### src/rtl/arb_pkg.sv
// Shared types and helpers for the round-robin arbiter: FSM states, the
// invalid-select convention and a one-hot to index decoder.
package arb_pkg;

  typedef enum logic {
    IDLE  = 1'b0,
    GRANT = 1'b1
  } arb_state_e;

  // Widest request vector the decoder helper accepts.
  localparam int ONEHOT_MAX_W = 64;

  // The encoded select uses the requester count itself as "no grant".
  function automatic int invalid_sel(input int n);
    return n;
  endfunction

  // Returns the index of the single set bit, or n when vec is zero or has
  // more than one bit set within its low n bits.
  function automatic int onehot_to_idx(input logic [ONEHOT_MAX_W-1:0] vec,
                                       input int n);
    int idx;
    int cnt;
    idx = invalid_sel(n);
    cnt = 0;
    for (int i = 0; i < ONEHOT_MAX_W; i++) begin
      if ((i < n) && vec[i]) begin
        cnt = cnt + 1;
        idx = i;
      end
    end
    if (cnt != 1) idx = invalid_sel(n);
    return idx;
  endfunction

endpackage

### src/rtl/rr_priority_pick.sv
// Combinational rotating-priority picker: first set bit of cand at or above
// ptr, falling back to the first set bit overall when nothing is above ptr.
module rr_priority_pick #(
  parameter int N_REQ = 8,
  parameter int PTR_W = $clog2(N_REQ)
) (
  input  logic [N_REQ-1:0] cand,
  input  logic [PTR_W-1:0] ptr,
  output logic [N_REQ-1:0] win_onehot,
  output logic             win_valid
);

  logic [N_REQ-1:0] mask;
  logic [N_REQ-1:0] masked;
  logic [N_REQ-1:0] masked_first;
  logic [N_REQ-1:0] cand_first;

  always_comb begin
    mask = '0;
    for (int i = 0; i < N_REQ; i++) begin
      mask[i] = (PTR_W'(i) >= ptr);
    end
  end

  assign masked = cand & mask;

  // x & -x isolates the lowest set bit.
  assign masked_first = masked & (~masked + N_REQ'(1));
  assign cand_first   = cand & (~cand + N_REQ'(1));

  assign win_onehot = (masked != '0) ? masked_first : cand_first;
  assign win_valid  = (cand != '0);

endmodule

### src/rtl/rr_arbiter_param.sv
// Parametrised round-robin arbiter with optional grant hold, owner release
// via done or dropped request, and a fairness timeout on long holds.
module rr_arbiter_param
  import arb_pkg::*;
#(
  parameter int N_REQ    = 8,
  parameter int SEL_W    = $clog2(N_REQ + 1),
  parameter int HOLD_EN  = 1,
  parameter int MAX_HOLD = 16
) (
  input  logic                          clk,
  input  logic                          rst,
  input  logic                          enable,
  input  logic [N_REQ-1:0]              req,
  input  logic                          done,
  output logic [N_REQ-1:0]              gnt,
  output logic                          gnt_valid,
  output logic [SEL_W-1:0]              gnt_sel,
  output logic [$clog2(MAX_HOLD+1)-1:0] hold_cnt
);

  localparam int PTR_W = $clog2(N_REQ);
  localparam int HC_W  = $clog2(MAX_HOLD + 1);

  arb_state_e       state_q, state_d;
  logic [N_REQ-1:0] gnt_q, gnt_d;
  logic [PTR_W-1:0] ptr_q, ptr_d;
  logic [HC_W-1:0]  hold_q, hold_d;

  logic             hold_mode;
  logic             owner_req;
  logic             timeout;
  logic             release_now;
  int               owner_idx;
  logic [PTR_W-1:0] ptr_after_owner;
  logic [N_REQ-1:0] pick_cand;
  logic [PTR_W-1:0] pick_ptr;
  logic [N_REQ-1:0] pick_win;
  logic             pick_valid;

  assign hold_mode = (HOLD_EN != 0);
  assign owner_req = |(req & gnt_q);
  assign timeout   = hold_mode && (hold_q == HC_W'(MAX_HOLD - 1));

  // Without hold every enabled grant cycle is a release point.
  assign release_now = !hold_mode || done || !owner_req || timeout;

  assign owner_idx       = onehot_to_idx(ONEHOT_MAX_W'(gnt_q), N_REQ);
  assign ptr_after_owner = (owner_idx >= N_REQ - 1) ? '0 : PTR_W'(owner_idx + 1);

  // In GRANT the picker sees the post-release pointer and excludes the owner,
  // so a handover to a waiting requester happens without an idle cycle.
  assign pick_cand = (state_q == GRANT) ? (req & ~gnt_q) : req;
  assign pick_ptr  = (state_q == GRANT) ? ptr_after_owner : ptr_q;

  rr_priority_pick #(
    .N_REQ (N_REQ),
    .PTR_W (PTR_W)
  ) u_pick (
    .cand       (pick_cand),
    .ptr        (pick_ptr),
    .win_onehot (pick_win),
    .win_valid  (pick_valid)
  );

  always_ff @(posedge clk) begin
    if (rst) begin
      state_q <= IDLE;
      gnt_q   <= '0;
      ptr_q   <= '0;
      hold_q  <= '0;
    end else begin
      state_q <= state_d;
      gnt_q   <= gnt_d;
      ptr_q   <= ptr_d;
      hold_q  <= hold_d;
    end
  end

  always_comb begin
    state_d = state_q;
    gnt_d   = gnt_q;
    ptr_d   = ptr_q;
    hold_d  = hold_q;
    if (enable) begin
      case (state_q)
        IDLE: begin
          if (pick_valid) begin
            gnt_d   = pick_win;
            hold_d  = '0;
            state_d = GRANT;
          end
        end
        GRANT: begin
          if (release_now) begin
            ptr_d  = ptr_after_owner;
            hold_d = '0;
            if (pick_valid) begin
              gnt_d = pick_win;
            end else begin
              gnt_d   = '0;
              state_d = IDLE;
            end
          end else begin
            hold_d = hold_q + HC_W'(1);
          end
        end
        default: begin
          state_d = IDLE;
          gnt_d   = '0;
        end
      endcase
    end
  end

  always_comb begin
    gnt       = gnt_q;
    hold_cnt  = hold_q;
    gnt_valid = (gnt_q != '0);
    gnt_sel   = SEL_W'(onehot_to_idx(ONEHOT_MAX_W'(gnt_q), N_REQ));
  end

endmodule

### config.mk
export PLATFORM = asap7
export DESIGN_NAME = rr_arbiter_param
export DESIGN_NICKNAME = d
export VERILOG_FILES = /design/src/rtl/arb_pkg.sv /design/src/rtl/rr_priority_pick.sv /design/src/rtl/rr_arbiter_param.sv
export SDC_FILE = /design/constraint.sdc
export NUM_CORES = 1
export LEC_CHECK = 0
export ABC_AREA = 1
export CAP_MARGIN = 30
export CORE_MARGIN = 2
export CORE_UTILIZATION = 30
export CORNER = TC
export DETAILED_ROUTE_END_ITERATION = 6
export DONT_BUFFER_PORTS = 1
export PLACE_DENSITY = 0.44
export REMOVE_ABC_BUFFERS = 1
export SLEW_MARGIN = 5
export SYNTH_ARGS = -nofsm -noshare
export SYNTH_HDL_FRONTEND = slang
export SYNTH_SLANG_ARGS = --single-unit
### constraint.sdc
# times in ps, capacitances in fF
create_clock -name clk -period 576 [get_ports clk]
set_clock_uncertainty 5 [all_clocks]
set_input_delay 115.2 -clock clk [delete_from_list [all_inputs] [get_ports clk]]
set_output_delay 115.2 -clock clk [all_outputs]
set_load 5 [all_outputs]
## Word-level counts from Yosys, hierarchy flattened

Cells that the tools add are included.

- Add/sub/neg operators: 11
- $lt $le $gt $ge: 8
- Equal/unequal tests: 4
- Multiplexer cells: 31
- Bitwise gates (word level): 9
- Reductions and logical operators: 10

Operator list:

| cell | number |
|---|---|
| 2-to-1 mux 32 bit | 15 |
| adder 32 x 2 -> 32 bit, second input constant | 7 |
| bitwise AND 8 bit | 5 |
| 2-to-1 mux 8 bit | 5 |
| greater-or-equal comparator 32 x 4 -> 1 bit, second input constant | 1 |
| inequality test 32 x 2 -> 1 bit, second input constant | 1 |
| inverter 8 bit | 3 |
| nonzero test 8 bit | 3 |
| adder 8 x 1 -> 8 bit, second input constant | 2 |
| one-hot mux 8 bit (2 select lines) | 1 |
| 2-to-1 mux 5 bit | 2 |
| one-hot mux 5 bit (2 select lines) | 1 |
| greater-or-equal comparator 3 bit, first input constant | 3 |
| OR reduction 8 bit | 1 |
| greater-or-equal comparator 1 x 3 -> 1 bit, first input constant | 2 |
| greater-or-equal comparator 2 x 3 -> 1 bit, first input constant | 2 |
| 2-to-1 mux 3 bit | 2 |
| AND reduction 3 bit | 2 |
| adder 5 x 1 -> 5 bit, second input constant | 1 |
| equality test 5 x 4 -> 1 bit, second input constant | 1 |
| 2-to-1 mux 4 bit | 1 |
| adder 3 x 2 -> 3 bit, second input constant | 1 |
| 2-to-1 mux 1 bit | 3 |
| logical OR 1 bit | 2 |
| 6 further kinds | 6 |

- Register bits: 17
- Input bits: 12
- Output and inout port bits: 18
- Logic and storage cells: 77

## Longest topological paths before layout

Gate-level depths: netlist (run 1).

- Word-level depth: 29
- Depth in mapped cells: 16
- Mapped depth without buffers: 15

## Modules after synthesis

From an unflattened synthesis (run 1), not the netlist that was laid out.

- Cells, all modules: 237
- Area, all modules: 27.133 um^2

Modules (own cells, without submodules):

| module | times used | cells each | area each (um^2) | sequential area each (um^2) |
|---|---|---|---|---|
| rr_arbiter_param | 1 | 184 | 21.578 | 4.957 |
| rr_priority_pick | 1 | 53 | 5.555 | 0.000 |

## Worst setup path before layout (run 1)

No wires, ideal clock.

- Path type: reg-to-reg
- Start point: reg gnt_q[3] (netlist: gnt[3])
- End point: reg gnt_q[0] (netlist: gnt[0])
- Arrival: 394.7 ps
- Path slack: 155.5 ps
- Stages on the path, launching flop included: 15
- Path buffers: 1
- Clock period less this slack: 420.5 ps
- Cells stage by stage: DFFHQNx1 INVx1 AO21x1 AO21x1 AO21x1 BUFx2 INVx1 NOR3x1 OAI21x1 NAND2x2 OAI21x1 NAND2x1 NOR2x1 NAND3x1 AOI21x1

- Longest elaborated chain between the ends: 23

Ends and longest elaborated chain:

| element | RTL line | source |
|---|---|---|
| from (decl) | rr_arbiter_param.sv:26 | `logic [N_REQ-1:0] gnt_q, gnt_d;` |
| from (signal assigned) | rr_arbiter_param.sv:74 | `gnt_q <= gnt_d;` |
| 2-to-1 mux 32 bit | n/a |  |
| adder 32 x 2 -> 32 bit | n/a |  |
| 2-to-1 mux 32 bit | n/a |  |
| adder 32 x 2 -> 32 bit | n/a |  |
| 2-to-1 mux 32 bit | n/a |  |
| adder 32 x 2 -> 32 bit | n/a |  |
| 2-to-1 mux 32 bit | n/a |  |
| adder 32 x 2 -> 32 bit | n/a |  |
| (+7 left out) | n/a |  |
| bitwise AND 8 bit | rr_priority_pick.sv:25 | `assign masked = cand & mask;` |
| inverter 8 bit | rr_priority_pick.sv:28 | `assign masked_first = masked & (~masked + N_REQ'(1));` |
| adder 8 x 1 -> 8 bit | rr_priority_pick.sv:28 |  |
| bitwise AND 8 bit | rr_priority_pick.sv:28 |  |
| 2-to-1 mux 8 bit | rr_priority_pick.sv:31 | `assign win_onehot = (masked != '0) ? masked_first : cand_first;` |
| 2-to-1 mux 8 bit | rr_arbiter_param.sv:98 | `if (pick_valid) begin` |
| 2-to-1 mux 8 bit | rr_arbiter_param.sv:95 | `if (release_now) begin` |
| one-hot mux 8 bit (2 select lines) | rr_arbiter_param.sv:86 | `case (state_q)` |

Several ways; a longest one is shown, not always the timed one. The select of a mux whose other input is x is not followed.
A chain may end at the register's enable or synchronous reset.

## Worst setup path after layout (run 1)

- Start point: reg gnt_q[1] (netlist: gnt[1])
- End point: reg gnt_q[0] (netlist: gnt[0])

- Longest elaborated chain between the ends: 27

Ends and longest elaborated chain:

| element | RTL line | source |
|---|---|---|
| 2-to-1 mux 32 bit | n/a |  |
| adder 32 x 2 -> 32 bit | n/a |  |
| 2-to-1 mux 32 bit | n/a |  |
| adder 32 x 2 -> 32 bit | n/a |  |
| 2-to-1 mux 32 bit | n/a |  |
| adder 32 x 2 -> 32 bit | n/a |  |
| 2-to-1 mux 32 bit | n/a |  |
| adder 32 x 2 -> 32 bit | n/a |  |
| (+7 left out) | n/a |  |
| via gnt_sel[1] | rr_arbiter_param.sv:18 | `output logic [SEL_W-1:0] gnt_sel,` |
| (+4 left out) | n/a |  |
| bitwise AND 8 bit (*) | rr_priority_pick.sv:25 |  |
| inverter 8 bit | rr_priority_pick.sv:28 |  |
| adder 8 x 1 -> 8 bit | rr_priority_pick.sv:28 |  |
| bitwise AND 8 bit | rr_priority_pick.sv:28 |  |
| 2-to-1 mux 8 bit (*) | rr_priority_pick.sv:31 |  |
| 2-to-1 mux 8 bit | rr_arbiter_param.sv:98 |  |
| 2-to-1 mux 8 bit | rr_arbiter_param.sv:95 |  |
| one-hot mux 8 bit (2 select lines) (*) | rr_arbiter_param.sv:86 |  |

Mark *: on every way through the listed nets, which the timed path passes. The rest lies on a longest branch. The select of a mux whose other input is x is not followed.

==> flow_metrics.tcl, run 1 <==
set metrics [dict create \
    yosysWarnings 1 \
    start_util_pct 31.1 \
    critical_path_class "reg2reg" \
    fin_crit_sh_pct 82.3 \
    register_area_um2 4.96 \
    layout-drive-gt1-share_pct 19.7 \
    cp_data_arrival_time_ps 506 \
    use_m4_pct 2.09 \
    vias 1800 \
    ys_types 30 \
    tightest_slew_ps 91.9 \
    cts_root_buf "BUFx2" \
    clock_sinks 17 \
    setup_violations 0 \
    wl_um 555 \
    dr_wl_m4_um 62 \
    placementRows 33 \
    fp.dieW_um 13.2 \
    io_pins 30 \
    power.total_mw 0.130 \
    holdBufCountCts 0 \
    critical_path.max_stage_delay_ps 91 \
    wl_per_cell_um 1.88 \
    gr-usage-m2_pct 8.90 \
    status "finished clean" \
    power_switching_mw 0.0594 \
    syn_area_um2 25.1 \
    p_sw_share_pct 45.8 \
    cts_tree "built" \
    cts_resized 0 \
    drt-m2-wl_um 233 \
    place.gp.congestion 0.533 \
    cts.clk_slew.worst_paths_ps 34 \
    die_area_um2 173 \
    p_clk_share_pct 19.4 \
    grt_max_degree 15 \
    required_ps 608 \
    grt_use_total_pct 3.93 \
    grt_overflow 0 \
    die_y_um 13.2 \
    drtIter0Drc 44 \
    combPwrFrac_pct 49.5 \
    synthToLayoutAreaGrowth_pct 7.20 \
    period_needed_ps 474 \
    top_usage_layer "M2" \
    fillers 407 \
    synth_top_area_share_pct 19.7 \
    core-area_um2 80.8 \
    layout.nets 242 \
    antenna_cells 0 \
    grt_pass1_wl_um 886 \
    rsz0062_at_grt "false" \
    timing.slew.headroom_pct 71.3 \
    wl_m3_um 233 \
    route.detailed.drc 0 \
    final_area_um2 26.9 \
    numCtsBuffers 3 \
    finalHoldViolCount 0 \
    timing.hold.ws_ps 46.8 \
    most-common-layout-cells "42 x INVx1, 25 x AOI21x1, 18 x NOR2x1, 17 x DFFHQNx1" \
    worst_path_max_delay_cell "DFFHQNx1" \
    path_cells "INVx2, AO21x1, AOI21x1, OAI21x1, INVx2, NAND2x2, NOR3x1, AOI21x1, OAI21x1, NAND2x2, OAI21x1, NAND2x1, NOR2x1, NAND3x1, AOI21x1" \
    gr-usage-m3_pct 6.84 \
    cts.htree.levels 1 \
    port_buffers 0 \
    crit_buf_inv 2 \
    ant_nets 0 \
    clock_path_buffers 2 \
    multi_input_area_um2 17.3 \
    drt_pre_antenna_iters 3 \
    cts_setup_buffers 0 \
    ys_ff_latch 17 \
    internal_power_mw 0.0704 \
    synth_top_cell_by_area "DFFHQNx1" \
    dpl_cell_area_um2 26.5 \
    ir_worst_vdd_uv 1220 \
    final_common_cell "INVx1" \
    final-max-slew-violation-count 0 \
    seq_area_frac_synth_pct 19.7 \
    hp-class "reg2reg" \
    crit_path_end_kind "flop" \
    setup_tns_ps 0 \
    synth_area_leaders "DFFHQNx1 20%, AOI21x1 12%, INVx1 7.3%" \
    viasPerCell 6.10 \
    syn_inst 230 \
    fmax_mhz 2110 \
    powerDensity_mw_per_mm2 4820 \
    syn_avg_cell_area_um2 0.109 \
    grt_pass1_vias 1787 \
    clock_latency_ps 47 \
    crit_family "compound AO/OA/AOI/OAI gates" \
    cp_max_fo 8 \
    power.leakage_nw 19.1 \
    cap_violations 0 \
    p_seq_share_pct 31.2 \
    hpwl_um 470 \
    critPathLaunchType "flop" \
]
## routing by layer
metal	part of all wire [%]	vias up
M7	0	-
M5	4.9	0
M4	11	16
M3	42	80
M2	42	950
M1	-	754
M6	0	0
## cells in the mapped netlist, drive strengths merged
master,instances
AOI21,25
NOR2,19
BUF,6
OA211,3
AOI211,1
AND3,8
AND4,1
AO21,16
AND2,13
AO221,2
OAI22,2
OR3,4
INV,48
OAI21,13
OA21,12
OR5,1
XOR2,3
AO22,2
NAND3,11
NAND2,19
AOI221,1
NOR3,3
DFFHQN,17
## kinds of logic after synthesis
kind of cell,Yosys count,share of synthesized area [%]
AND/OR/NAND/NOR,79,32.7
AO/OA/AOI/OAI,77,34.4
buffers and inverters,54,11.3
flip-flops,17,19.7
XOR/XNOR,3,1.97
## state kept, by name, summed over array words and instances, names as in the netlist
signal	flops
hold_cnt	5
state_q	1
gnt	8
ptr_q	3
## area by class of cell
cell class                 count  area share, %
sequential                    17           18.4
tap                           66           7.15
inverter                      48           8.18
clock buffer                   4           1.57
multi-input combinational    159           64.4
timing repair buffer           1          0.325
## path summary, 6_finish.rpt
kind | start | end | slack (ps) | depth (start not counted)
min | hold_cnt[3] | hold_cnt[3] | 47 | 1
min reg2reg | hold_cnt[3] | hold_cnt[3] | 47 | 1
max reg2reg | gnt[1] | gnt[0] | 102 | 15
max | gnt[1] | gnt[0] | 102 | 15
## power by group through the flow
stage | combinational (mW) | sequential [mW] | clock [mW]
global route | 0.0679 | 0.0407 | 0.0268
floorplan | 0.0585 | 0.0421 | 0
detailed placement | 0.0650 | 0.0421 | 0
finish | 0.0642 | 0.0405 | 0.0251
CTS | 0.0652 | 0.0405 | 0.0257
global placement | 0.0654 | 0.0420 | 0
## through the flow
| stage | worst slack [ps] | utilization (%) | cells |
|---|---|---|---|
| 2_1_floorplan | 136 | - | 224 |
| 3_3_place_gp | 102 | 32.8 | 291 |
| 3_5_place_dp | 99.6 | 32.8 | 291 |
| 4_1_cts | 101 | 33.3 | 295 |
| 5_1_grt | 81.1 | 33.3 | 295 |
| 6_report | 102 | 33.3 | 295 |
Power figures use the tool's default switching activity.
==> run 2, diff against run 1 <==
==> constraint.sdc (replaced) <==
# times in ps, capacitances in fF
create_clock -name clk -period 440 [get_ports clk]
set_clock_uncertainty 5 [all_clocks]
set_input_delay 88 -clock clk [delete_from_list [all_inputs] [get_ports clk]]
set_output_delay 88 -clock clk [all_outputs]
set_load 5 [all_outputs]
==> flow_metrics.tcl, run 2 (same netlist as run 1, synthesis figures left out) <==
set metrics [dict create \
    finalWorstSetupSlack_ps 12.9 \
    combPwrFrac_pct 55.4 \
    largest_reg_flops 8 \
    cap_violations 0 \
    drt_pre_antenna_iters 2 \
    port_buffers 0 \
    final-max-slew-violation-count 0 \
    internal_power_mw 0.105 \
    fin_crit_sh_pct 97.1 \
    route.detailed.drc 0 \
    power_switching_mw 0.0835 \
    holdBufCountCts 0 \
    crit_path_end_kind "flop" \
    power.leakage_nw 24.2 \
    hpwl_um 515 \
    grt_max_degree 12 \
    wl_per_cell_um 1.86 \
    clock_sinks 17 \
    antenna_cells 0 \
    cts.clk_slew.worst_paths_ps 36 \
    fmax_mhz 2340 \
    numCtsBuffers 3 \
    period_needed_ps 427 \
    setup_violations 0 \
    hp-class "in2reg" \
    finalHoldViolCount 0 \
    p_sw_share_pct 44.4 \
    fin_cells 327 \
    placementRows 33 \
    powerDensity_mw_per_mm2 6240 \
    grt_overflow 0 \
    drt-m2-wl_um 267 \
    cts.htree.levels 1 \
    io_pins 30 \
    tightest_slew_ps 80.5 \
    ant_nets 0 \
    grt_use_total_pct 4.21 \
    core-area_um2 80.8 \
    drtIter0Drc 17 \
    dr_wl_m4_um 50 \
    utilization_pct 37.3 \
    place.gp.congestion 0.559 \
    layout.nets 274 \
    status "finished clean" \
    rsz0062_at_grt "true" \
    wl_um 608 \
    grt_pass1_vias 1791 \
    final_common_cell "INVx1" \
    synthToLayoutAreaGrowth_pct 20.0 \
    die_y_um 13.2 \
    cts_tree "built" \
    vias 1992 \
    start_util_pct 31.1 \
    fp.dieW_um 13.2 \
    wl_m3_um 268 \
    viasPerCell 6.09 \
    p_seq_share_pct 27.3 \
    cp_data_arrival_time_ps 468 \
    critPathLaunchType "flop" \
    grt_pass1_wl_um 939 \
    final_area_um2 30.1 \
    dp_cells 312 \
    clock_path_buffers 2 \
    routed.top_layer "M5" \
    die_area_um2 173 \
    dp_slack_ps 1.91 \
    required_ps 481 \
    dpl_cell_area_um2 28.4 \
    layout-drive-gt1-share_pct 31.8 \
    clock_latency_ps 47 \
    cp_max_fo 6 \
    critical_path_class "reg2reg" \
    timing.slew.headroom_pct 74.8 \
    most-common-layout-cells "40 x INVx1, 31 x BUFx3, 25 x AOI21x1, 17 x NOR2x1" \
    cts_root_buf "BUFx2" \
    ir_worst_vdd_uv 1350 \
    p_clk_share_pct 17.4 \
]
run 2: through the flow:
step | total power [mW] | hold slack [ps] | TNS, ps
finish | 0.188 | 26.1 | 0
CTS | 0.182 | 23.4 | 0
detailed placement | 0.151 | 48.4 | 0
global placement | 0.151 | 47.7 | 0
floorplan | 0.132 | 46.6 | -0.595
global route | 0.196 | 20.9 | -6.02
run 2: power by group through the flow:
stage	Combinational, mW	Clock [mW]	Sequential [mW]
finish	0.104	0.0327	0.0513
global route	0.110	0.0350	0.0515
CTS	0.0973	0.0332	0.0513
detailed placement	0.0971	0	0.0534
global placement	0.0973	0	0.0534
floorplan	0.0766	0	0.0551
run 2: final timing paths:
| kind | from | endpoint | slack [ps] | depth (start not counted) |
|---|---|---|---|---|
| hold / removal | rst | ptr_q[2] | 26 | 1 |
| setup / recovery | gnt[1] | gnt[6] | 13 | 13 |
| setup reg to reg | gnt[1] | gnt[6] | 13 | 13 |
| hold reg to reg | hold_cnt[3] | hold_cnt[3] | 47 | 1 |
run 2: worst max-delay path: stages, from the launching register on:
cell,delay (ps)
DFFHQNx2,80
XOR2x1,36
NAND2x1,23
AOI21x1,13
XOR2x2,47
NOR3x1,26
AOI21x1,22
OAI21x1,19
NAND2x2,30
INVx3,16
AOI21x1,34
NOR2x2,33
NAND2x2,24
OAI22x1,14
run 2: repair_timing:
| item | 4_1_cts | 5_1_grt |
|---|---|---|
| setup buffers | 0 | 10 |
| setup endpoints to repair | 0 | 8 |
| gates resized for setup | 0 | 7 |
run 2: area by class of cell:
class | count | area [um2]
Clock buffer | 4 | 0.423
Fill cell | 440 | 50.7
Inverter | 48 | 2.23
Multi-Input combinational cell | 160 | 17.7
Sequential cell | 17 | 4.97
Tap cell | 66 | 1.92
Timing Repair Buffer | 32 | 2.86
run 2: layer usage:
metal,GRT usage (%),up-vias
M3,7.44,87
M1,-,817
M7,0,-
M6,0,0
M4,1.46,16
M2,10.3,1072
M5,1.27,0
==> run 3, diff against run 2 <==
--- a/config.mk
+++ b/config.mk
@@ -6,13 +6,13 @@
 export NUM_CORES = 1
 export LEC_CHECK = 0
 export ABC_AREA = 1
-export CAP_MARGIN = 30
+export CAP_MARGIN = 0
 export CORE_MARGIN = 2
-export CORE_UTILIZATION = 30
+export CORE_UTILIZATION = 50
 export CORNER = TC
 export DETAILED_ROUTE_END_ITERATION = 6
 export DONT_BUFFER_PORTS = 1
-export PLACE_DENSITY = 0.44
+export PLACE_DENSITY = 0.66
 export REMOVE_ABC_BUFFERS = 1
 export SLEW_MARGIN = 5
 export SYNTH_ARGS = -nofsm -noshare
==> flow_metrics.tcl, run 3 (same netlist as run 1, synthesis figures left out) <==
set metrics [dict create \
    status "finished clean" \
    port_buffers 0 \
    dr_wl_m4_um 48 \
    register_area_um2 4.99 \
    path_cells "XOR2x1, NAND2x1, AOI21x1, XOR2x2, INVx2, NAND3x1, NOR2x1, OAI21x1, NAND2x1, NAND2x1, AOI21x1, NOR2x2, NAND2x2, OAI22x1" \
    synthToLayoutAreaGrowth_pct 13.8 \
    most-common-layout-cells "41 x INVx1, 25 x AOI21x1, 24 x BUFx3, 17 x NOR2x1" \
    viasPerCell 6.44 \
    core-area_um2 47.4 \
    crit_path_end_kind "flop" \
    powerDensity_mw_per_mm2 6050 \
    final_area_um2 28.6 \
    fmax_mhz 2320 \
    ant_nets 0 \
    io_pins 30 \
    ir_worst_vdd_uv 1080 \
    power.leakage_nw 22.5 \
    final-max-slew-violation-count 0 \
    die_area_um2 123 \
    drtIter0Drc 27 \
    numCtsBuffers 3 \
    die_y_um 11.1 \
    drt_pre_antenna_iters 3 \
    final_common_cell "INVx1" \
    clock_path_buffers 2 \
    cts.htree.levels 1 \
    layout-drive-gt1-share_pct 28.9 \
    drt-m2-wl_um 196 \
    vias 1951 \
    setup_tns_ps 0 \
    grt_max_degree 12 \
    start_util_pct 53.0 \
    largest_reg_flops 8 \
    layout.nets 266 \
    fin_crit_sh_pct 98.1 \
    cts_tree "built" \
    cap_violations 0 \
    worst_path_max_delay_cell "DFFHQNx2" \
    fp.dieW_um 11.1 \
    clock_latency_ps 45 \
    antenna_cells 0 \
    placementRows 25 \
    grt_use_total_pct 5.20 \
    critical_path_class "reg2reg" \
    wl_m3_um 253 \
    cp_data_arrival_time_ps 461 \
    finalHoldViolCount 0 \
    grt_pass1_vias 1818 \
    multi_input_area_um2 17.5 \
    cp_max_fo 6 \
    hp-class "in2reg" \
    critical_path.max_stage_delay_ps 81 \
    grt_pass1_wl_um 836 \
    wl_per_cell_um 1.76 \
    tightest_slew_ps 90.7 \
    cp_common_cell "NAND2x1" \
    hpwl_um 449 \
    dpl_cell_area_um2 27.5 \
    timing.slew.headroom_pct 71.7 \
    period_needed_ps 432 \
    place.gp.congestion 0.542 \
    setup_violations 0 \
    required_ps 469 \
    cts.clk_slew.worst_paths_ps 31 \
    wl_um 532 \
    cts_root_buf "BUFx2" \
    clock_sinks 17 \
    route.detailed.drc 0 \
    timing.hold.ws_ps 27.9 \
    grt_overflow 0 \
    critPathLaunchType "flop" \
    fillers 291 \
]
run 3: worst paths after layout:
check / cells past startpoint / to / startpoint / slack (ps)
min: 1 / ptr_q[2] / rst / 28
min reg2reg: 1 / hold_cnt[3] / hold_cnt[3] / 47
max reg2reg: 14 / gnt[7] / gnt[0] / 8
max: 14 / gnt[7] / gnt[0] / 8
run 3: layout make-up:
type,count,area share (%)
Sequential cell,17,17.4
Multi-Input combinational cell,160,61.3
Clock buffer,4,1.02
Inverter,48,7.75
Tap cell,50,5.10
Timing Repair Buffer,24,7.34
run 3: critical path: cells and delay by family, from the launching register on:
family          cells  cell delay [ps]
buf+inv             1               14
flops               1               81
simple gates        7              161
compound gates      4               76
xor+xnor            2               79
run 3: repair_timing:
item	4_1_cts	5_1_grt
gates cloned	0	1
hold buffers	0	0
setup buffers	0	6
resized for setup	2	3
pin swaps	0	7
setup endpoints to repair	8	8
run 3: power by group:
group	switching [mW]	internal [mW]	total, mW
registers	0.00272	0.0490	0.0517
logic	0.0621	0.0356	0.0977
clock network	0.0144	0.00928	0.0237
total	0.0792	0.0938	0.173
run 3: through the flow:
stage	util, %	power [mW]	setup slack [ps]	std cells
2_1_floorplan	-	0.132	-0.0991	224
3_3_place_gp	58.1	0.147	-2.55	292
3_5_place_dp	58.1	0.147	-5.66	292
4_1_cts	58.8	0.169	0.406	296
5_1_grt	60.3	0.179	-2.74	303
6_report	60.3	0.173	8.47	303
run 3: metal layers:
metal,part of all wire [%],global-route usage [%],up-vias
M7,0,0,-
M6,0,0,0
M5,6.2,2.01,0
M4,9.0,2.25,26
M3,48,10.4,99
M2,37,10.6,1023
M1,-,-,803
